<file path="config.mk">
export PLATFORM = ihp-sg13g2
export DESIGN_NAME = asp_link_controller
export DESIGN_NICKNAME = d
export VERILOG_FILES = /design/src/rtl/asp_link_controller.sv
export SDC_FILE = /design/constraint.sdc
export NUM_CORES = 1
export LEC_CHECK = 0
export ABC_AREA = 1
export BUFFER_PORTS_ARGS = -buffer_cell sg13g2_buf_2
export CAP_MARGIN = 10
export CORE_ASPECT_RATIO = 0.8
export CORE_UTILIZATION = 48
export CTS_CLUSTER_SIZE = 7
export DETAILED_ROUTE_END_ITERATION = 10
export PLACE_DENSITY = 0.85
export SYNTH_ARGS = -nofsm -noshare
export SYNTH_HDL_FRONTEND = slang
export SYNTH_SLANG_ARGS = --single-unit
</file>
<file path="constraint.sdc">
create_clock -name clk -period 1.8 [get_ports clk]
set_input_delay 0.36 -clock clk [delete_from_list [all_inputs] [get_ports clk]]
set_output_delay 0.36 -clock clk [all_outputs]
set_load 0.005 [all_outputs]
</file>
<file path="src/rtl/asp_link_controller.sv">
// asp_link_controller: arbitrates host transmits and inbound frames, tracks one tagged
// transmission, retransmits on ack timeout and drives the output stage with op pulses.
module asp_link_controller #(
    parameter int data_size      = 32,
    parameter int tag_size       = 8,
    parameter int TIMEOUT_CYCLES = 64,
    parameter int MAX_RETRIES    = 3
) (
    input  logic                          clk,
    input  logic                          reset,
    input  logic                          host_tx_valid,
    input  logic [data_size-1:0]          host_tx_data,
    output logic                          host_tx_ready,
    input  logic                          net_rx_valid,
    input  logic                          net_rx_is_ack,
    input  logic [data_size+tag_size-1:0] net_rx_frame,
    input  logic                          net_rx_parity_error,
    output logic [1:0]                    op_out,
    output logic [data_size-1:0]          tx_data_out,
    output logic [tag_size-1:0]           tx_tag_out,
    output logic [data_size+tag_size-1:0] tx_data_plus_tag_out,
    output logic [data_size+tag_size-1:0] ndt_out,
    output logic                          tag_match_out,
    output logic [data_size-1:0]          rx_data_out,
    output logic                          soft_error_out,
    output logic                          tx_fail_out,
    output logic [1:0]                    retry_count_out,
    output logic                          busy_out
);
    localparam int TW = $clog2(TIMEOUT_CYCLES);
    localparam int RW = $clog2(MAX_RETRIES + 2);
    localparam logic [1:0] NOP = 2'b00, TXE = 2'b01, RXA = 2'b10, RXD = 2'b11;

    typedef enum logic [1:0] {IDLE, WAIT_ACK, RETRY} state_t;

    state_t              state, state_nxt;
    logic [TW-1:0]       timer;
    logic [RW-1:0]       retries;
    logic [tag_size-1:0] tag_cnt;
    logic [1:0]          op_nxt;
    logic                is_data, is_perr, ack_match, accept, timeout, can_retry, retry_go, fail;

    assign is_data   = net_rx_valid & ~net_rx_parity_error & ~net_rx_is_ack;
    assign is_perr   = net_rx_valid & net_rx_parity_error;
    assign ack_match = net_rx_valid & ~net_rx_parity_error & net_rx_is_ack & (state != IDLE)
                     & (net_rx_frame[tag_size-1:0] == tx_tag_out);
    assign accept    = host_tx_valid & host_tx_ready;
    assign timeout   = (state == WAIT_ACK) & (timer == TW'(TIMEOUT_CYCLES - 1)) & ~ack_match;
    assign can_retry = int'(retries) < MAX_RETRIES;
    // Any non-ack inbound frame holds the retransmission back a cycle; a matching ack cancels it.
    assign retry_go  = (state == RETRY) & ~ack_match & ~is_data & ~is_perr;
    assign fail      = timeout & ~can_retry;

    assign host_tx_ready        = ~reset & (state == IDLE) & ~net_rx_valid;
    assign tx_data_plus_tag_out = {tx_data_out, tx_tag_out};
    assign busy_out             = state != IDLE;
    assign retry_count_out      = (int'(retries) > 3) ? 2'd3 : 2'(retries);

    always_ff @(posedge clk) begin
        if (reset) state <= IDLE;
        else state <= state_nxt;
    end

    always_comb begin
        state_nxt = ack_match ? IDLE :
                    accept    ? WAIT_ACK :
                    timeout   ? (can_retry ? RETRY : IDLE) :
                    retry_go  ? WAIT_ACK : state;
    end

    always_comb begin
        op_nxt = is_data ? RXD : ack_match ? RXA : (accept | retry_go) ? TXE : NOP;
    end

    always_ff @(posedge clk) begin
        if (reset) begin
            timer          <= '0;
            retries        <= '0;
            tag_cnt        <= '0;
            op_out         <= NOP;
            tag_match_out  <= 1'b0;
            soft_error_out <= 1'b0;
            tx_fail_out    <= 1'b0;
            tx_data_out    <= '0;
            tx_tag_out     <= '0;
            ndt_out        <= '0;
            rx_data_out    <= '0;
        end else begin
            op_out         <= op_nxt;
            tag_match_out  <= ack_match;
            soft_error_out <= is_perr;
            tx_fail_out    <= fail;
            timer          <= (state == WAIT_ACK && state_nxt == WAIT_ACK) ? timer + TW'(1) : '0;
            if (ack_match | fail | accept) retries <= '0;
            else if (retry_go) retries <= retries + RW'(1);
            if (ack_match | fail) tag_cnt <= tag_cnt + tag_size'(1);
            if (is_data) rx_data_out <= net_rx_frame[data_size+tag_size-1:tag_size];
            if (accept) begin
                tx_data_out <= host_tx_data;
                tx_tag_out  <= tag_cnt;
                ndt_out     <= {host_tx_data, tag_cnt};
            end
        end
    end
endmodule

</file>
# [Yosys cells after proc, flatten, opt, wreduce, memory -nomap -nowiden]
# Cells that the tools add are included.
[op_classes] magnitude_cmp=2 bitwise=27 mux=9 n_addsub=3 eq_ne=5 n_reduce_logical=5
[op_table] cell="2-bit two-way mux" count=8
[op_table] cell="1-bit AND" count=15
[op_table] cell="1-bit NOT" count=9
[op_table] cell="8-bit by 1-bit adder with 8-bit output (second input constant)" count=1
[op_table] cell="8-bit == test" count=1
[op_table] cell="6-bit by 1-bit adder with 6-bit output (second input constant)" count=1
[op_table] cell="6-bit == test (second input constant)" count=1
[op_table] cell="2-bit by 1-bit == test with 1-bit output (second input constant)" count=2
[op_table] cell="2-bit OR reduction" count=2
[op_table] cell="3-bit by 1-bit adder with 3-bit output (second input constant)" count=1
[op_table] cell="3-bit by 2-bit > comparator with 1-bit output (second input constant)" count=1
[op_table] cell="3-bit by 2-bit less-than comparator with 1-bit output (second input constant)" count=1
[op_table] cell="1-bit OR" count=3
[op_table] cell="2-bit == test (second input constant)" count=1
[op_table] cell="2-bit zero test" count=1
[op_table] cell="2-bit nonzero test" count=1
[op_table] cell="1-bit logical AND" count=1
[op_table] cell="1-bit two-way mux" count=1
[totals] inputBits=78 reg_bits=136 out_inout_bits=161

# [Depth between registers and ports, before layout]
# Gate-level depths: netlist of run 1.
[depth] ltp_word=17 mapped_depth=12

# [Least setup slack after synthesis of run 1]
# No wires, ideal clock.
[synth_timing] path_type="input to register" startpoint="in net_rx_parity_error" endpoint="reg tag_cnt[7]" setup_slack_ns=0.437 arrival_ns=1.245 path_stages=12 setup_ns=0.119 path_buffers=0 path_cell_list="inv_1 nand2_1 nor2b_1 nand2_1 nor2_1 nand3_1 o21ai_1 nand2b_2 inv_4 nand3_1 nand2_1 nor2_1"
[synth_between] elab_chain_cells=9
[synth_rtl] item="start: declaration" line="17" source="input logic net_rx_parity_error,"
[synth_rtl] item="1-bit NOT *" line="45" source="assign ack_match = net_rx_valid & ~net_rx_parity_error & net_rx_is_ack & (state != IDLE)"
[synth_rtl] item="1-bit AND * (3 in series)" line="45"
[synth_rtl] item="1-bit AND *" line="46" source="& (net_rx_frame[tag_size-1:0] == tx_tag_out);"
[synth_rtl] item="1-bit NOT" line="48" source="assign timeout = (state == WAIT_ACK) & (timer == TW'(TIMEOUT_CYCLES - 1)) & ~ack_match;"
[synth_rtl] item="1-bit AND" line="48"
[synth_rtl] item="1-bit AND" line="52" source="assign fail = timeout & ~can_retry;"
[synth_rtl] item="1-bit OR *" line="96" source="if (ack_match | fail) tag_cnt <= tag_cnt + tag_size'(1);"
[synth_rtl] item="end signal: assignment" line="96"
[synth_rtl] item="end: declaration" line="39" source="logic [tag_size-1:0] tag_cnt;"
# Every way passes the cells marked *; elsewhere a longest branch is shown, timed or not.
# A chain may end at the register's enable or synchronous reset.

# [Worst setup path after layout of run 1]
[layout_timing] startpoint="reg timer[0]" endpoint="reg tag_cnt[5]"
[layout_between] elab_chain_cells=5
[layout_rtl] item="start: declaration" line="37" source="logic [TW-1:0] timer;"
[layout_rtl] item="start signal: assignment" line="93" source="timer <= (state == WAIT_ACK && state_nxt == WAIT_ACK) ? timer + TW'(1) : '0;"
[layout_rtl] item="6-bit == test" line="48"
[layout_rtl] item="1-bit AND (2 in series)" line="48"
[layout_rtl] item="1-bit AND" line="52"
[layout_rtl] item="1-bit OR" line="96"
# No other way between the ends.

==> results_dict.tcl, run 1 <==
set metrics [dict create \
    vias 4121 \
    routed_wl_um 19630 \
    hold_path_class "in2reg" \
    drv_cap 0 \
    synth_cells 551 \
    drv_slew 0 \
    crit_type "reg2reg" \
    skew_ns 0.005603 \
    setup_ws_ns 0.2793 \
    portBuffers 238 \
    routedWlPerCell_um 23.37 \
    wl_metal4_um 327 \
    tightest_slew_ns 0.4039 \
    yosys_warnings 1 \
    holdBufCountCts 0 \
    dieArea_mm2 0.02778 \
    taps 0 \
    rows 30 \
    yosysSeqAreaShare_pct 56.67 \
    dr.first_iter.drc_count 206 \
    overflow 0 \
    clk_latency_ns 0.29 \
    setup-violations-final 0 \
    area_growth_pct 38.17 \
    max_freq_ghz 0.6576 \
    drc_errors 0 \
    post_cts_resize_count 0 \
    die_x_um 182.0 \
    ys_types 26 \
    antenna_found_initial 0 \
    pwr_density_cell_mw_per_mm2 467.2 \
    diodes 0 \
    status "complete, but fails checks" \
    wl_metal2_um 10190 \
    drt.antenna.violating_nets 0 \
    gr-usage-all-layers_pct 9.457 \
    fanout_violations 1 \
    hold_viol 0 \
    fin_setup_tns_ns 0 \
    hold_slack_ns 0.2264 \
    metal3WireLength_um 9111 \
    cts.clk_slew.worst_paths_ns 0.03 \
    dp_slack_ns 0.1438 \
    fin_nets 920 \
    end_kind "flip-flop" \
    min_period_over_period_pct 84.48 \
    die_h_um 152.6 \
    start_util_pct 49.99 \
    vias_per_cell 4.906 \
    routabilityCongestion 0.6126 \
    cts_setup_buffers 0 \
    drtPass1Iterations 4 \
    cts_tree "done" \
    grt_first_pass_wirelength_um 29790 \
    fin_crit_ns 1.521 \
    cts_made_buffers 17 \
    rsz0062_at_grt "false" \
    cts_root_buf "buf_8" \
    ios 239 \
    violations "fanout limit" \
    syn_area_per_cell_um2 15.06 \
    htreeDepth 4 \
    ir_worst_vdd_uv 6376 \
    critical_path_required_ns 1.96 \
    cts.path.max_buffers 2 \
    grt_max_degree 17 \
    power_leakage_nw 411.0 \
    first_global_vias 4229 \
    layout-drive-gt1-share_pct 32.02 \
    dp_hpwl_um 16390 \
    maxSlewHeadroom_pct 83.89 \
    start_kind "flip-flop" \
    final_cell_mix "241 x buf_2, 96 x dfrbpq_1, 96 x tiehi, 92 x inv_1, 82 x a21oi_1" \
    clock_sinks 96 \
    synth_seq_cells 96 \
    layout_commonest_cell "buf_2" \
    syn_area_mm2 0.008299 \
    crit_fanout 7 \
    arrival_ns 1.68 \
    core_area_mm2 0.01660 \
]
area by class of cell:
class / count / area, um^2
fill: 762 / 5135
sequential: 96 / 4703
timing repair buffer: 282 / 2500
multi-input combinational: 255 / 2299
clock buffer: 17 / 749.3
tie: 96 / 696.7
inverter: 94 / 518.9
per-layer routing:
metal / vias up / part of all wire, % / global-route usage (%)
Metal1: 2230 / - / -
Metal2: 1831 / 52 / 23.04
Metal3: 60 / 46 / 15.44
Metal4: 0 / 1.7 / 0.1943
Metal5: - / 0 / 0
synthesized netlist by cell type:
library cell	number	share of area, %
buf_1	103	9.0
dfrbpq_1	96	57
inv_1	92	6.0
a21oi_1	82	9.0
o21ai_1	77	8.4
nor2_1	30	2.6
nand2_1	20	1.7
nor2b_1	11	1.2
nand3_1	8	0.87
nor3_1	7	0.77
xnor2_1	4	0.70
xor2_1	3	0.52
nand2_2	2	0.26
nand2b_1	2	0.22
nor2b_2	2	0.31
nor3_2	2	0.39
and2_1	1	0.11
and3_1	1	0.15
buf_2	1	0.11
buf_4	1	0.17
inv_2	1	0.087
inv_4	1	0.13
nand2b_2	1	0.17
nand4_1	1	0.13
nor2_2	1	0.13
tiehi	1	0.087
flip-flops by register name, summed over array words and instances (netlist names), 2 cells and up:
| name | cells |
|---|---|
| op_out | 2 |
| retries | 3 |
| rx_data_out | 32 |
| state | 2 |
| tag_cnt | 8 |
| timer | 6 |
| tx_data_out | 32 |
| tx_tag_out | 7 |
critical path, stage by stage (launching register included):
cell and delay [ns]:
dfrbpq_1 0.21, nand3_1 0.16, nor2b_2 0.12, nand4_1 0.16
o21ai_1 0.38, nand2_2 0.14, nor2_2 0.08, nor2_1 0.07
nor3_2 0.07
per-stage QoR:
step	util [%]	area (um^2)	power [mW]	instances
2_1_floorplan	-	8989	3.224	646
3_3_place_gp	64.56	10720	3.420	823
3_5_place_dp	64.56	10720	3.434	823
4_1_cts	69.07	11470	5.384	840
5_1_grt	69.07	11470	5.517	840
6_report	69.07	11470	5.357	840
path summary, 6_finish.rpt:
check	startpoint	endpoint	slack [ns]	depth (start not counted)
worst max-delay path	timer[0]	tag_cnt[5]	0.28	8
worst min-delay path	net_rx_frame[31]	rx_data_out[23]	0.23	3
worst max register to register	timer[0]	tag_cnt[5]	0.28	8
worst min register to register	tx_data_out[15]	tx_data_out[15]	0.31	2
cells by family (layout without fill, tap and decap cells):
kind of cell	after synthesis	count (layout)	synth area share (%)
AO/OA/AOI/OAI	159	159	17.38
XOR/XNOR	7	7	1.224
buffers and inverters	199	393	15.54
flip-flops	96	96	56.67
other	1	96	0.08745
AND/OR/NAND/NOR	89	89	9.095
power breakdown:
| group | internal, mW | switching [mW] |
|---|---|---|
| sequential | 3.00 | 0.0436 |
| clock | 1.33 | 0.613 |
| combinational | 0.179 | 0.198 |
Power figures use the tool's default switching activity.
==> run 2, diff against run 1 <==
==> constraint.sdc (replaced) <==
create_clock -name clk -period 1.4 [get_ports clk]
set_input_delay 0.28 -clock clk [delete_from_list [all_inputs] [get_ports clk]]
set_output_delay 0.28 -clock clk [all_outputs]
set_load 0.005 [all_outputs]
==> results_dict.tcl, run 2 (same netlist as run 1, synthesis figures left out) <==
set metrics [dict create \
    violations "fanout limit" \
    hold_viol 0 \
    fanout_violations 1 \
    drv_slew 0 \
    drtPass1Iterations 4 \
    rows 30 \
    cts_made_buffers 17 \
    grt_first_pass_wirelength_um 30150 \
    skew_ns 0.003097 \
    vias_per_cell 4.996 \
    critPathMostFrequentCell "nor2_1" \
    grt_max_degree 17 \
    clk_latency_ns 0.29 \
    ios 239 \
    vias 4252 \
    max_freq_ghz 0.7724 \
    crit_type "reg2reg" \
    crit_path_top_delay_cell "dfrbpq_1" \
    cts.path.max_buffers 2 \
    cp.buffers_inverters 4 \
    setup_ws_ns 0.1053 \
    portBuffers 238 \
    seq_area_mm2 0.004705 \
    drc_errors 0 \
    critical_path_required_ns 1.55 \
    fin_nets 931 \
    reg2reg_slack_ns 0.11 \
    area_growth_pct 40.14 \
    dieArea_mm2 0.02778 \
    die_h_um 152.6 \
    status "complete, but fails checks" \
    drt.antenna.violating_nets 0 \
    start_util_pct 49.99 \
    fin_util_pct 70.05 \
    crit_cells 13 \
    pwr_density_cell_mw_per_mm2 592.3 \
    routed_wl_um 19840 \
    diodes 0 \
    layout_commonest_cell "buf_2" \
    die_x_um 182.0 \
    fin_crit_ns 1.295 \
    fin_setup_tns_ns 0 \
    crit_fanout 6 \
    antenna_found_initial 0 \
    crit_chain "inv_1 -> nor2_1 -> nor2_1 -> nand2_1 -> nor2_1 -> nand3_1 -> buf_4 -> o21ai_1 -> buf_2 -> nand2_2 -> inv_2 -> nor2_1 -> nor3_1" \
    maxSlewHeadroom_pct 92.98 \
    cp-startpoint "tx_tag_out[5]" \
    htreeDepth 4 \
    n_fill_cell 791 \
    dr.first_iter.drc_count 262 \
    holdBufCountCts 0 \
    r2r_end "tag_cnt[4]" \
    final_cell_mix "251 x buf_2, 96 x tiehi, 95 x dfrbpq_1, 92 x inv_1, 82 x a21oi_1" \
    cts_tree "done" \
    taps 0 \
    dp_slack_ns -0.04435 \
    core_area_mm2 0.01660 \
    min_period_over_period_pct 92.48 \
    routabilityCongestion 0.6122 \
    dp_hpwl_um 16630 \
    hold_depth 3 \
    first_global_vias 4342 \
    routedWlPerCell_um 23.31 \
    end_kind "flip-flop" \
    gr-usage-all-layers_pct 9.475 \
    multi_input_area_mm2 0.002310 \
    cp-endpoint "tag_cnt[4]" \
    ir_worst_vdd_uv 8536 \
    layout-drive-gt1-share_pct 33.84 \
    largestRegisters "rx_data_out (32), tx_data_out (32), tag_cnt (8)" \
    setup-violations-final 0 \
    drv_cap 0 \
    slowest_delay_ns 0.20 \
    start_kind "flip-flop" \
    arrival_ns 1.44 \
    cts.clk_slew.worst_paths_ns 0.03 \
    power_leakage_nw 396.1 \
    clock_sinks 96 \
    hold_path_class "in2reg" \
    worst-r2r-cell-count 13 \
    tightest_slew_ns 0.1759 \
    cts_root_buf "buf_8" \
    reg2reg_from "tx_tag_out[5]" \
    worst_path_dominant_cell_family "simple AND/OR/NAND/NOR gates" \
    overflow 0 \
]
-- run 2: metal layers --
metal,track usage [%],vias to the layer above,share of wire [%],routed length [um]
Metal5,0,-,0,0
Metal4,0.04858,0,1.8,355
Metal3,15.31,83,46,9125
Metal2,23.45,1923,52,10360
Metal1,-,2246,-,-
-- run 2: metrics by stage --
stage	cell area, um^2	hold slack (ns)	total power, mW	std cells
3_5_place_dp	10840	0.3012	4.425	831
4_1_cts	11590	0.1404	6.927	848
6_report	11630	0.1566	6.889	851
5_1_grt	11630	0.1364	7.095	851
2_1_floorplan	8989	0.2722	4.145	646
3_3_place_gp	10840	0.2912	4.405	831
-- run 2: repair_timing --
item	4_1_cts	5_1_grt
setup buffers	0	3
setup endpoints to repair	0	16
resized for setup	0	4
-- run 2: worst reg2reg max path, delay by kind of cell, from the launching register on --
| family | cells | stage delay [ns] |
|---|---|---|
| AND/OR/NAND/NOR | 8 | 0.52 |
| flip-flops | 1 | 0.20 |
| buffers and inverters | 4 | 0.37 |
| AO/OA/AOI/OAI | 1 | 0.08 |
-- run 2: power by group --
part / total (mW) / switching, mW / internal (mW)
clock: 2.49 / 0.779 / 1.71
sequential: 3.91 / 0.0562 / 3.85
combinational: 0.494 / 0.256 / 0.238
-- run 2: worst min-delay path by stage --
stage / end / startpoint
after floorplan: retries[1] / retries[1]
after global placement: tx_data_out[14] / tx_data_out[14]
after detailed placement: tag_cnt[7] / tag_cnt[7]
after CTS: rx_data_out[5] / net_rx_frame[13]
after global routing: rx_data_out[2] / net_rx_frame[10]
final: rx_data_out[26] / net_rx_frame[34]
-- run 2: layout make-up --
type / count / area share (%)
multi-input cells: 255 / 19.86
flip-flops and latches: 96 / 40.45
tie cells: 96 / 5.991
repair buffers: 293 / 22.79
inverters: 94 / 4.462
clock buffers: 17 / 6.443
==> run 3, diff against run 2 <==
--- a/config.mk
+++ b/config.mk
@@ -8,10 +8,11 @@
 export ABC_AREA = 1
 export BUFFER_PORTS_ARGS = -buffer_cell sg13g2_buf_2
 export CAP_MARGIN = 10
-export CORE_ASPECT_RATIO = 0.8
+export CORE_ASPECT_RATIO = 1.2
 export CORE_UTILIZATION = 48
 export CTS_CLUSTER_SIZE = 7
 export DETAILED_ROUTE_END_ITERATION = 10
+export HOLD_SLACK_MARGIN = 0.1
 export PLACE_DENSITY = 0.85
 export SYNTH_ARGS = -nofsm -noshare
 export SYNTH_HDL_FRONTEND = slang
==> results_dict.tcl, run 3 (same netlist as run 1, synthesis figures left out) <==
set metrics [dict create \
    hold_path_class "in2reg" \
    cts.path.max_buffers 2 \
    arrival_ns 1.44 \
    drt.antenna.violating_nets 0 \
    status "complete, but fails checks" \
    min_period_over_period_pct 89.86 \
    max_freq_ghz 0.7949 \
    ir_worst_vdd_uv 9490 \
    power_leakage_nw 403.6 \
    core_area_mm2 0.01672 \
    routabilityCongestion 0.5940 \
    first_global_vias 4207 \
    crit_type "reg2reg" \
    reg2reg_from "timer[0]" \
    htreeDepth 4 \
    finalPower_mw 6.887 \
    fin_util_pct 69.64 \
    end_kind "flip-flop" \
    pwr_density_cell_mw_per_mm2 591.6 \
    grt_first_pass_wirelength_um 29400 \
    fin_crit_ns 1.258 \
    vias_per_cell 5.018 \
    taps 0 \
    cts_tree "done" \
    area_growth_pct 40.27 \
    die_h_um 179.0 \
    rsz0062_at_grt "false" \
    crit_path_top_delay_cell "dfrbpq_1" \
    cts_made_buffers 17 \
    start_util_pct 49.65 \
    rows 37 \
    routed_wl_um 19810 \
    slowest_delay_ns 0.21 \
    crit_fanout 6 \
    fin_setup_tns_ns 0 \
    cts.clk_slew.worst_paths_ns 0.03 \
    worst_path_dominant_cell_family "simple AND/OR/NAND/NOR gates" \
    gr-usage-all-layers_pct 9.477 \
    portBuffers 238 \
    critical_path_required_ns 1.58 \
    setup_ws_ns 0.1420 \
    diodes 0 \
    fanout_violations 1 \
    cp-startpoint "timer[0]" \
    drv_slew 0 \
    drv_cap 0 \
    holdBufCountCts 0 \
    routedWlPerCell_um 23.36 \
    overflow 0 \
    drc_errors 0 \
    final_cell_mix "244 x buf_2, 96 x tiehi, 92 x inv_1, 92 x dfrbpq_1, 82 x a21oi_1" \
    clock_sinks 96 \
    layout_commonest_cell "buf_2" \
    dp_hpwl_um 16360 \
    crit_chain "nand3_1 -> nor2b_2 -> nand4_1 -> buf_1 -> nand2b_1 -> nor2_1 -> nor2b_1 -> nand3_1 -> buf_4 -> nor2b_1" \
    dp_slack_ns -0.1577 \
    vias 4255 \
    clk_latency_ns 0.30 \
    reg2reg_slack_ns 0.14 \
    setup-violations-final 0 \
    ios 239 \
    antenna_found_initial 0 \
    drtPass1Iterations 4 \
    dieArea_mm2 0.02776 \
    die_x_um 155.0 \
    hold_viol 0 \
    tightest_slew_ns 0.1705 \
    cts_root_buf "buf_8" \
    layout-drive-gt1-share_pct 33.84 \
    largestRegisters "rx_data_out (32), tx_data_out (32), tag_cnt (8)" \
    maxSlewHeadroom_pct 93.20 \
    fin_nets 928 \
    dr.first_iter.drc_count 300 \
    violations "fanout limit" \
    start_kind "flip-flop" \
    grt_max_degree 17 \
    hp-start "net_rx_frame[16]" \
    skew_ns 0.009933 \
    cp.buffers_inverters 2 \
]
run 3: changes by cell type in the layout (fill, tap and decap cells not counted), sizes merged:
cell	before	now
buf	310	307
run 3: final cells by class:
cell class,instances,area [um^2]
fill,787,5075
sequential,96,4710
timing repair buffer,290,2649
multi-input combinational,255,2317
clock buffer,17,749.3
tie,96,696.7
inverter,94,518.9
run 3: worst register-to-register path, delay by kind of cell (launching register included):
family	cells	stage delay, ns
buf+inv	2	0.22
simple gates	8	0.72
flops	1	0.21
run 3: per-layer routing:
metal   vias up  track usage [%]  wire length [um]
Metal1     2243                -                 -
Metal5        -                0                 0
Metal2     1926            25.06             10950
Metal4        0          0.08321               406
Metal3       86            14.11              8449
run 3: timing repair:
item	4_1_cts	5_1_grt
gates resized for setup	0	7
endpoints found under the setup margin	12	36
endpoints found under the hold margin	0	0
setup buffers	4	2
pin swaps	1	1
run 3: report_power, final:
part	switching, mW	total, mW	internal, mW
clock	0.774	2.48	1.71
combinational	0.259	0.499	0.239
sequential	0.0534	3.91	3.85
total	1.09	6.89	5.80
run 3: worst paths after layout:
| check | to | cells after the start |
|---|---|---|
| hold / removal | rx_data_out[8] | 3 |
| hold reg to reg | tag_cnt[7] | 2 |
| setup reg to reg | timer[1] | 10 |
| setup / recovery | timer[1] | 10 |
run 3: metrics by stage:
step / instance area [um^2] / hold slack [ns] / std cells
6_report: 11640 / 0.1519 / 848
5_1_grt: 11640 / 0.1184 / 848
4_1_cts: 11590 / 0.1442 / 846
3_5_place_dp: 10800 / 0.2976 / 825
3_3_place_gp: 10800 / 0.2856 / 825
2_1_floorplan: 8989 / 0.2722 / 646
